[src/rtl/logic_op_arbiter_pkg.sv]
// Shared types and defaults for the round-robin logic-op arbiter and its datapath.
package logic_op_arbiter_pkg;

  localparam int DEFAULT_NREQ  = 4;
  localparam int DEFAULT_WIDTH = 8;

  typedef enum logic [1:0] {
    OP_AND  = 2'd0,
    OP_OR   = 2'd1,
    OP_XOR  = 2'd2,
    OP_NAND = 2'd3
  } op_e;

  typedef enum logic [1:0] {
    IDLE = 2'd0,
    EXEC = 2'd1,
    RESP = 2'd2
  } state_e;

endpackage

[src/rtl/logic_op_arbiter_unit.sv]
// Combinational bitwise logic unit: y = a <op> b, exactly WIDTH bits wide.
module logic_op_unit
  import logic_op_arbiter_pkg::*;
#(
  parameter int WIDTH = DEFAULT_WIDTH
) (
  input  logic [WIDTH-1:0] a,
  input  logic [WIDTH-1:0] b,
  input  op_e              op,
  output logic [WIDTH-1:0] y
);

  always_comb begin
    y = '0;
    case (op)
      OP_AND:  y = a & b;
      OP_OR:   y = a | b;
      OP_XOR:  y = a ^ b;
      OP_NAND: y = ~(a & b);
      default: y = '0;
    endcase
  end

endmodule

[src/rtl/logic_op_arbiter.sv]
// Round-robin arbiter giving NREQ requesters shared use of one logic_op_unit,
// one transaction in flight at a time (IDLE -> EXEC -> RESP).
module logic_op_arbiter
  import logic_op_arbiter_pkg::*;
#(
  parameter int NREQ  = DEFAULT_NREQ,
  parameter int WIDTH = DEFAULT_WIDTH
) (
  input  logic                  clk,
  input  logic                  rst_n,
  input  logic [NREQ-1:0]       req_valid,
  output logic [NREQ-1:0]       req_ready,
  input  logic [NREQ*WIDTH-1:0] req_a,
  input  logic [NREQ*WIDTH-1:0] req_b,
  input  logic [NREQ*2-1:0]     req_op,
  output logic [NREQ-1:0]       rsp_valid,
  input  logic [NREQ-1:0]       rsp_ready,
  output logic [WIDTH-1:0]      rsp_data,
  output logic                  busy,
  output state_e                dbg_state
);

  // Handshake: a request transfers on an edge where req_valid[i] && req_ready[i];
  // a result transfers on an edge where rsp_valid[id] && rsp_ready[id].
  localparam int GW = $clog2(NREQ);
  localparam logic [GW:0]     NREQ_W = (GW+1)'(NREQ);
  localparam logic [NREQ-1:0] ONE    = NREQ'(1);

  state_e            state, state_next;
  logic [GW-1:0]     last_grant;
  logic [GW-1:0]     win;
  logic [GW:0]       cand;
  logic              any_valid;
  logic              accept;
  logic [WIDTH-1:0]  a_q, b_q;
  op_e               op_q;
  logic [GW-1:0]     id_q;
  logic [WIDTH-1:0]  rsp_data_q;
  logic [WIDTH-1:0]  unit_y;

  // Search starts just after the previous winner and wraps past NREQ-1 to 0.
  always_comb begin
    win       = '0;
    any_valid = 1'b0;
    cand      = '0;
    for (int off = 1; off <= NREQ; off++) begin
      cand = {1'b0, last_grant} + (GW+1)'(off);
      if (cand >= NREQ_W) cand = cand - NREQ_W;
      if (!any_valid && req_valid[cand[GW-1:0]]) begin
        any_valid = 1'b1;
        win       = cand[GW-1:0];
      end
    end
  end

  assign accept = (state == IDLE) && any_valid;

  // State register
  always_ff @(posedge clk) begin
    if (!rst_n) state <= IDLE;
    else        state <= state_next;
  end

  // Next-state logic
  always_comb begin
    state_next = state;
    case (state)
      IDLE:    if (any_valid) state_next = EXEC;
      EXEC:    state_next = RESP;
      RESP:    if (rsp_ready[id_q]) state_next = IDLE;
      default: state_next = IDLE;
    endcase
  end

  // Outputs are forced low while rst_n is asserted, not only after the edge.
  always_comb begin
    req_ready = '0;
    rsp_valid = '0;
    busy      = 1'b0;
    if (rst_n) begin
      case (state)
        IDLE: if (any_valid) req_ready = ONE << win;
        EXEC: busy = 1'b1;
        RESP: begin
          busy      = 1'b1;
          rsp_valid = ONE << id_q;
        end
        default: ;
      endcase
    end
  end

  always_ff @(posedge clk) begin
    if (!rst_n) begin
      last_grant <= GW'(NREQ-1);
      a_q        <= '0;
      b_q        <= '0;
      op_q       <= OP_AND;
      id_q       <= '0;
      rsp_data_q <= '0;
    end else begin
      if (accept) begin
        a_q  <= req_a[win*WIDTH +: WIDTH];
        b_q  <= req_b[win*WIDTH +: WIDTH];
        op_q <= op_e'(req_op[win*2 +: 2]);
        id_q <= win;
      end
      if (state == EXEC) rsp_data_q <= unit_y;
      if (state == RESP && rsp_ready[id_q]) last_grant <= id_q;
    end
  end

  logic_op_unit #(.WIDTH(WIDTH)) u_unit (
    .a  (a_q),
    .b  (b_q),
    .op (op_q),
    .y  (unit_y)
  );

  assign rsp_data  = rsp_data_q;
  assign dbg_state = state;

endmodule

[config.mk]
export PLATFORM = ihp-sg13g2
export DESIGN_NAME = logic_op_arbiter
export DESIGN_NICKNAME = d
export VERILOG_FILES = /design/src/rtl/logic_op_arbiter_pkg.sv /design/src/rtl/logic_op_arbiter_unit.sv /design/src/rtl/logic_op_arbiter.sv
export SDC_FILE = /design/constraint.sdc
export NUM_CORES = 1
export LEC_CHECK = 0
export ABC_AREA = 1
export CAP_MARGIN = 20
export CORE_MARGIN = 30
export CORE_UTILIZATION = 65
export CTS_CLUSTER_SIZE = 7
export DETAILED_ROUTE_END_ITERATION = 10
export DONT_BUFFER_PORTS = 1
export PLACE_DENSITY = 0.89
export SLEW_MARGIN = 20
export SYNTH_ARGS = -nofsm -noshare
export SYNTH_HDL_FRONTEND = slang
export SYNTH_SLANG_ARGS = --single-unit
[constraint.sdc]
create_clock -name clk -period 2.05 [get_ports clk]
set_input_delay 0 -clock clk [delete_from_list [all_inputs] [get_ports clk]]
set_output_delay 0 -clock clk [all_outputs]
set_load 0.05 [all_outputs]
==> results of run 1 <==
-- routing by layer --
layer / track usage (%) / share of wire, % / vias to the layer above
Metal5: 0 / 0 / -
Metal1: - / - / 1391
Metal3: 13.61 / 49 / 88
Metal2: 18.25 / 47 / 1194
Metal4: 0 / 3.9 / 0
-- synth_stat cells, drive strengths merged --
master	count
nand3b	3
nand3	73
dfrbpq	32
nand4	2
inv	27
a21o	3
xor2	1
nor2	35
buf	17
and3	1
a22oi	3
xnor2	1
nor2b	38
tiehi	1
a21oi	40
o21ai	24
nor3	10
nand2	63
nand2b	1
-- metrics by stage --
stage	power, W	std cells	setup WS, ps	area (um^2)
2_1_floorplan	0.001792	406	658.1	4730
3_3_place_gp	0.001936	421	373.8	4801
3_5_place_dp	0.001976	421	327.7	4801
4_1_cts	0.002313	444	309.0	5160
5_1_grt	0.002462	446	114.7	5175
6_report	0.002326	446	263.2	5175
-- critical path: stages (launching register included) --
cell      delay [ps]
dfrbpq_1         260
buf_1            170
nand2_1           80
nand2_2           60
nand2_1           90
a21oi_1          130
nand2_1           90
nor2b_2          100
buf_1            180
buf_1            200
nand3_1          130
nand3_1           80
nor2b_1           50
nor2_1            50
-- area by class of cell --
type	count	area, um^2
multi-input combinational	298	2618
timing repair buffer	48	477.2
inverter	27	148.8
fill	315	1379
tie	32	232.2
sequential	32	1568
clock buffer	9	130.6
-- state kept, by name, summed over array words and instances (netlist names) --
signal and cells:
a_q 8, last_grant 2, op_q 2, rsp_data 8, b_q 8, dbg_state 2
id_q 2
-- path summary, 6_finish.rpt --
check                      from     end  depth (start not counted)
setup / recovery  last_grant[0]  a_q[4]                         13
hold / removal        req_b[10]  b_q[2]                          3
setup reg to reg  last_grant[0]  a_q[4]                         13
hold reg to reg          a_q[4]  a_q[4]                          2
-- kinds of logic (layout without fill, tap and decap cells) --
family	count (synthesis)	in the layout	share of synthesized area [%]
XOR/XNOR	2	2	0.6444
AND/OR/NAND/NOR	226	226	43.01
buffers and inverters	44	84	6.927
AO/OA/AOI/OAI	70	70	14.46
other	1	32	0.1611
flip-flops	32	32	34.80
-- power breakdown --
part           internal, W  switching (W)  total (W)
logic             0.000327       0.000507   0.000834
clock network     0.000160       0.000151   0.000311
registers          0.00104       0.000145    0.00118
-- what timing repair did --
action | 4_1_cts | 5_1_grt
endpoints found under the hold margin | 18 | 0
resized for setup | 0 | 0
hold buffers | 14 | 0
==> impl_metrics.py, run 1 <==
metrics = {
    "routing": {
        "wire_per_inst_um": 26.30,
        "dr.pass1.iters": 4,
        "dr_wl_metal4_um": 463,
        "drc": 0,
        "wl_um": 11730,
        "route.metal3.wl_um": 5749,
        "vias_per_cell": 5.993,
        "drt-initial-drc-count": 228,
        "via_count": 2673,
        "final_antenna_net_count": 0,
        "metal2Wirelength_um": 5519,
    },
    "logic_synthesis": {
        "netlist_instances": 375,
        "ys_ff_latch": 32,
        "synth_area_mm2": 0.004505,
        "ys_seq_area_share_pct": 34.80,
        "syn_area_per_cell_um2": 12.01,
        "synthDistinctLibCells": 25,
        "ys.warnings.count": 1,
        "synth.area.top_cells": "dfrbpq_1, nand3_1, nand2_1",
        "synth_top_area_share_pct": 34.80,
        "synth_top_area_cell": "dfrbpq_1",
    },
    "hold_path": {
        "hold_class": "in2reg",
    },
    "grt": {
        "grt_pass1_wl_um": 17480,
        "grt_pass1_vias": 2656,
        "grt_overflow": 0,
        "grt_max_degree": 16,
        "antenna_found_initial": 0,
        "grt_usage_pct": 7.850,
    },
    "worst_setup_path": {
        "start_kind": "register",
        "crit_fanout": 8,
        "worstPathArrival_ps": 1890,
        "cp-end-kind": "register",
        "required_ps": 2150,
        "crit_type": "reg2reg",
        "rrSetupSlack_ps": 260,
    },
    "sta": {
        "hold_viol": 0,
        "max_clock_freq_mhz": 559.7,
        "setup_viol": 0,
        "drv_fanout": 0,
        "slew_headroom_pct": 87.43,
        "final.period_utilization_pct": 87.16,
        "rsz0062_at_grt": "false",
        "worst_pin_slew_ps": 315.3,
        "setup-tns-final_ps": 0,
        "timing.hold.ws_ps": 3.679,
        "finalClockSkew_ps": 9.172,
        "fin_crit_ps": 1787,
        "maxSlewViolCount": 0,
    },
    "final_layout": {
        "mostFrequentLayoutCells": "nand3_1, nand2_1, a21oi_1",
        "post-route-util_pct": 78.96,
        "drive_gt1_share_pct": 5.381,
        "antenna_cells": 0,
        "layout_commonest_cell": "nand3_1",
        "nets": 530,
        "area_growth_pct": 14.86,
    },
    "floorplanning": {
        "fp-row-count": 21,
        "nWellTaps": 0,
        "ios": 101,
        "placeableCoreArea_mm2": 0.006554,
        "initial_utilization_pct": 68.74,
        "die-area_mm2": 0.02052,
        "die_x_um": 143.3,
        "die_y_um": 143.3,
    },
    "placement": {
        "portBuffers": 0,
        "globalplace.congestion": 0.6286,
        "hpwl_um": 9483,
    },
    "clocking": {
        "cts.path.max_buffers": 2,
        "cts_tree": "built",
        "cts_buffers": 9,
        "cts.clk_slew.worst_paths_ps": 40,
        "cts-root-buf": "buf_4",
        "cts_num_sinks": 32,
        "cts_htree_levels": 3,
        "post-cts-setup-buffers": 0,
        "insertion_delay_ps": 230,
    },
    "power_and_ir_drop": {
        "powerDensity_mw_per_mm2": 449.6,
        "p_leak_nw": 110.9,
        "ir_drop_uv": 4369,
    },
    "outcome": {
        "status": "finished clean",
    },
    "job": {
        "drv_cap": 0,
    },
}
Note: power is estimated with default switching activity, not from simulation.
==> inputs of run 2 (changes only) <==
REMOVE_ABC_BUFFERS = 1   (was unset)
==> impl_metrics.py, run 2 (same netlist as run 1, synthesis figures left out) <==
metrics = {
    "outcome": {
        "status": "finished clean",
    },
    "placement": {
        "portBuffers": 0,
        "place_area_mm2": 0.004808,
        "globalplace.congestion": 0.6056,
        "dp.cells": 422,
        "hpwl_um": 9823,
    },
    "grt": {
        "grt_usage_pct": 7.973,
        "antenna_found_initial": 0,
        "grt.busiest_layer": "Metal2",
        "use_metal4_pct": 0.1801,
        "grt_overflow": 0,
        "grt_pass1_wl_um": 17730,
        "metal2_usage_pct": 20.14,
        "grt_pass1_vias": 2647,
        "grt_max_degree": 15,
        "grt_use_metal3_pct": 12.43,
    },
    "final_layout": {
        "stdcell_area_mm2": 0.005160,
        "drive_gt1_share_pct": 5.580,
        "mostFrequentLayoutCells": "nand3_1, nand2_1, a21oi_1",
        "fin_cells": 448,
        "layout_commonest_cell": "nand3_1",
        "antenna_cells": 0,
        "area_growth_pct": 14.54,
        "fillers": 300,
        "nets": 532,
    },
    "worst_setup_path": {
        "cp-end-kind": "output port",
        "rr_startpoint": "last_grant[0]",
        "start_kind": "register",
        "crit_type": "reg2out",
        "worstPathArrival_ps": 1840,
        "required_ps": 2050,
        "cp-startpoint": "last_grant[0]",
        "rrSetupSlack_ps": 250,
        "crit_fanout": 8,
    },
    "sta": {
        "hold_viol": 0,
        "slew_headroom_pct": 87.07,
        "rsz0062_at_grt": "false",
        "finalClockSkew_ps": 7.615,
        "final.period_utilization_pct": 89.53,
        "max_clock_freq_mhz": 544.8,
        "setup_viol": 0,
        "worst_pin_slew_ps": 324.2,
        "fin_crit_ps": 1835,
        "drv_fanout": 0,
        "maxSlewViolCount": 0,
    },
    "floorplanning": {
        "fp-row-count": 21,
        "initial_utilization_pct": 68.74,
        "die_x_um": 143.3,
        "die-area_mm2": 0.02052,
        "ios": 101,
        "die_y_um": 143.3,
        "nWellTaps": 0,
        "placeableCoreArea_mm2": 0.006554,
    },
    "power_and_ir_drop": {
        "ir_drop_uv": 14760,
        "p_leak_nw": 113.0,
        "powerDensity_mw_per_mm2": 454.6,
    },
    "clocking": {
        "cts-root-buf": "buf_4",
        "insertion_delay_ps": 220,
        "cts_htree_levels": 3,
        "cts_num_sinks": 32,
        "cts.clk_slew.worst_paths_ps": 40,
        "cts_buffers": 9,
        "cts.path.max_buffers": 2,
        "cts_resized": 0,
        "cts_tree": "built",
    },
    "routing": {
        "dr.pass1.iters": 4,
        "wl_um": 12090,
        "drc": 0,
        "vias_per_cell": 6.025,
        "drt-initial-drc-count": 266,
        "wire_per_inst_um": 26.99,
        "via_count": 2699,
        "final_antenna_net_count": 0,
    },
    "hold_path": {
        "hold_class": "in2reg",
        "worstHoldStart": "req_b[9]",
    },
    "job": {
        "drv_cap": 0,
    },
}
run 2: path summary, 6_finish.rpt:
path	end	depth (start not counted)
hold reg to reg	b_q[6]	2
setup / recovery	req_ready[0]	11
hold / removal	b_q[1]	4
setup reg to reg	a_q[3]	13
run 2: metal layers:
metal | vias up | routed length (um)
Metal4 | 0 | 622
Metal2 | 1187 | 6180
Metal3 | 115 | 5288
Metal1 | 1397 | -
Metal5 | - | 0
run 2: layout make-up:
| class | count | area (um^2) | share of cell area, % |
|---|---|---|---|
| clock buffers | 9 | 130.6 | 2.532 |
| inverters | 27 | 148.8 | 2.883 |
| multi-input cells | 298 | 2618 | 50.74 |
| flip-flops and latches | 32 | 1568 | 30.38 |
| tie cells | 32 | 232.2 | 4.501 |
| repair buffers | 50 | 462.7 | 8.966 |
run 2: power by group:
group / switching (W) / internal (W)
Combinational: 0.000526 / 0.000331
Clock: 0.000149 / 0.000160
Sequential: 0.000143 / 0.00104
Total: 0.000818 / 0.00153
run 2: stage by stage:
step | total power (W) | utilization (%) | setup WS, ps | TNS [ps] | hold slack [ps]
floorplan | 0.001750 | - | -27.41 | -27.41 | 87.07
global placement | 0.001947 | 73.37 | 367.2 | 0 | 98.85
finish | 0.002346 | 78.74 | 214.5 | 0 | 3.048
global route | 0.002474 | 78.74 | 59.27 | 0 | 3.948
detailed placement | 0.001987 | 73.37 | 301.7 | 0 | 99.04
CTS | 0.002309 | 77.35 | 142.9 | 0 | 0.9539
run 2: worst max-delay path, cell delays in order, from the launching register on:
cell,delay [ps]
dfrbpq_1,230
buf_1,200
nor2_2,90
inv_1,40
nand2_1,50
nand2_1,50
nand2b_1,80
nand3_1,120
nor2_1,230
buf_1,220
nor2b_1,140
buf_2,160
run 2: repair_timing:
action | in CTS | in global routing
hold endpoints to repair | 17 | 2
setup buffers | 0 | 5
hold buffers | 8 | 2
setup endpoints to repair | 0 | 1
==> inputs of run 3 (changes only) <==
CAP_MARGIN = 40   (was 20)
CORE_UTILIZATION = 40   (was 65)
PLACE_DENSITY = 0.61   (was 0.89)
==> impl_metrics.py, run 3 (same netlist as run 1, synthesis figures left out) <==
metrics = {
    "outcome": {
        "status": "finished clean",
    },
    "clocking": {
        "cts.path.max_buffers": 2,
        "insertion_delay_ps": 220,
        "cts.clk_slew.worst_paths_ps": 40,
        "cts-root-buf": "buf_4",
        "cts_tree": "built",
        "cts_htree_levels": 3,
        "cts_num_sinks": 32,
        "cts_buffers": 9,
    },
    "placement": {
        "globalplace.congestion": 0.5710,
        "portBuffers": 0,
        "hpwl_um": 9929,
    },
    "grt": {
        "grt_overflow": 0,
        "grt_pass1_wl_um": 17910,
        "antenna_found_initial": 0,
        "grt_usage_pct": 5.796,
        "grt_pass1_vias": 2664,
        "grt_max_degree": 15,
    },
    "final_layout": {
        "area_growth_pct": 15.47,
        "mostFrequentLayoutCells": "nand3_1, nand2_1, a21oi_1",
        "multi_input_area_mm2": 0.002618,
        "register_area_mm2": 0.001568,
        "nets": 531,
        "post-route-util_pct": 46.54,
        "drive_gt1_share_pct": 5.593,
        "antenna_cells": 0,
        "fillers": 723,
        "layout_commonest_cell": "nand3_1",
    },
    "floorplanning": {
        "ios": 101,
        "nWellTaps": 0,
        "fp-row-count": 28,
        "die-area_mm2": 0.02760,
        "die_x_um": 166.1,
        "die_y_um": 166.1,
        "initial_utilization_pct": 40.31,
        "placeableCoreArea_mm2": 0.01118,
    },
    "sta": {
        "drv_fanout": 0,
        "finalClockSkew_ps": 4.160,
        "worst_pin_slew_ps": 322.6,
        "maxSlewViolCount": 0,
        "setup_viol": 0,
        "fin_crit_ps": 1795,
        "rsz0062_at_grt": "false",
        "max_clock_freq_mhz": 557.1,
        "slew_headroom_pct": 87.13,
        "timing.hold.ws_ps": 9.491,
        "hold_viol": 0,
        "final.period_utilization_pct": 87.57,
    },
    "worst_setup_path": {
        "crit_type": "reg2reg",
        "rrSetupSlack_ps": 250,
        "crit_path_frequent_cell": "nand2_2",
        "r2r_end": "b_q[3]",
        "rr_startpoint": "last_grant[0]",
        "cp-startpoint": "last_grant[0]",
        "worstPathCellList": "buf_1 > nor2_2 > nor3_1 > nor2_1 > nand2_1 > nand2_2 > nand2_2 > nand2_2 > nor2_2 > buf_1 > nand2_1 > nand3_1 > nor2b_1 > nor2_1",
        "slowest_stage": "dfrbpq_1",
        "cpPeakStageDelay_ps": 260,
        "crit_fanout": 8,
        "ff2ff_path_depth": 14,
        "required_ps": 2150,
        "cp-end-kind": "register",
        "crit_end": "b_q[3]",
        "worstPathArrival_ps": 1890,
        "start_kind": "register",
    },
    "routing": {
        "dr.pass1.iters": 4,
        "wl_um": 12000,
        "wire_per_inst_um": 26.84,
        "via_count": 2581,
        "final_antenna_net_count": 0,
        "drc": 0,
        "vias_per_cell": 5.774,
        "drt-initial-drc-count": 131,
    },
    "power_and_ir_drop": {
        "powerDensity_mw_per_mm2": 444.1,
        "p_leak_nw": 385.8,
        "power_w": 0.002310,
        "ir_drop_uv": 2890,
    },
    "job": {
        "drv_cap": 0,
    },
    "hold_path": {
        "hold_class": "in2reg",
    },
}
run 3: cell count changes in the layout (fill, tap and decap cells not counted):
cell,before,now
buf_2,1,2
buf_1,38,31
dlygate4sd3_1,10,16
buf_4,10,9
run 3: metrics by stage:
step / cell area (um^2) / setup TNS (ps) / std cells / worst slack (ps)
2_1_floorplan: 4567 / -27.41 / 389 / -27.41
3_3_place_gp: 4795 / 0 / 420 / 302.0
3_5_place_dp: 4795 / 0 / 420 / 278.1
4_1_cts: 5187 / 0 / 445 / 251.3
5_1_grt: 5202 / 0 / 447 / 44.78
6_report: 5202 / 0 / 447 / 254.8
run 3: worst min-delay path by stage:
stage | startpoint | endpoint | slack (ps) | depth (start not counted)
6_report | req_a[29] | a_q[5] | 9 | 4
5_1_grt | req_b[12] | b_q[4] | 6 | 3
4_1_cts | req_a[29] | a_q[5] | 0.1 | 4
3_5_place_dp | rst_n | id_q[1] | 100 | 2
3_3_place_gp | rst_n | id_q[0] | 100 | 2
2_1_floorplan | rst_n | id_q[0] | 90 | 2
run 3: area by class of cell:
type                       instances  share of cell area (%)
timing repair buffer              49                   9.697
inverter                          27                   2.860
sequential                        32                   30.14
clock buffer                       9                   2.511
multi-input combinational        298                   50.33
tie                               32                   4.465
run 3: critical path: cells and delay by family (launching register included):
kind	cells	cell delay, ps
AND/OR/NAND/NOR	12	1020
buffers and inverters	2	380
flip-flops	1	260
run 3: repair_timing:
action                     4_1_cts  5_1_grt
setup buffers                    0        0
setup endpoints to repair        0        0
hold endpoints to repair        20        0
gates resized for setup          0        0
hold buffers                    16        0
run 3: metal layers:
layer | global-route usage [%] | wire length (um) | vias to the layer above | share of wire [%]
Metal5 | 0 | 0 | - | 0
Metal4 | 0 | 197 | 0 | 1.6
Metal3 | 9.428 | 5342 | 38 | 45
Metal2 | 14.29 | 6457 | 1141 | 54
Metal1 | - | - | 1402 | -
run 3: power by group:
part,switching (W),internal [W]
logic,0.000507,0.000322
clock network,0.000142,0.000160
registers,0.000142,0.00104
total,0.000791,0.00152
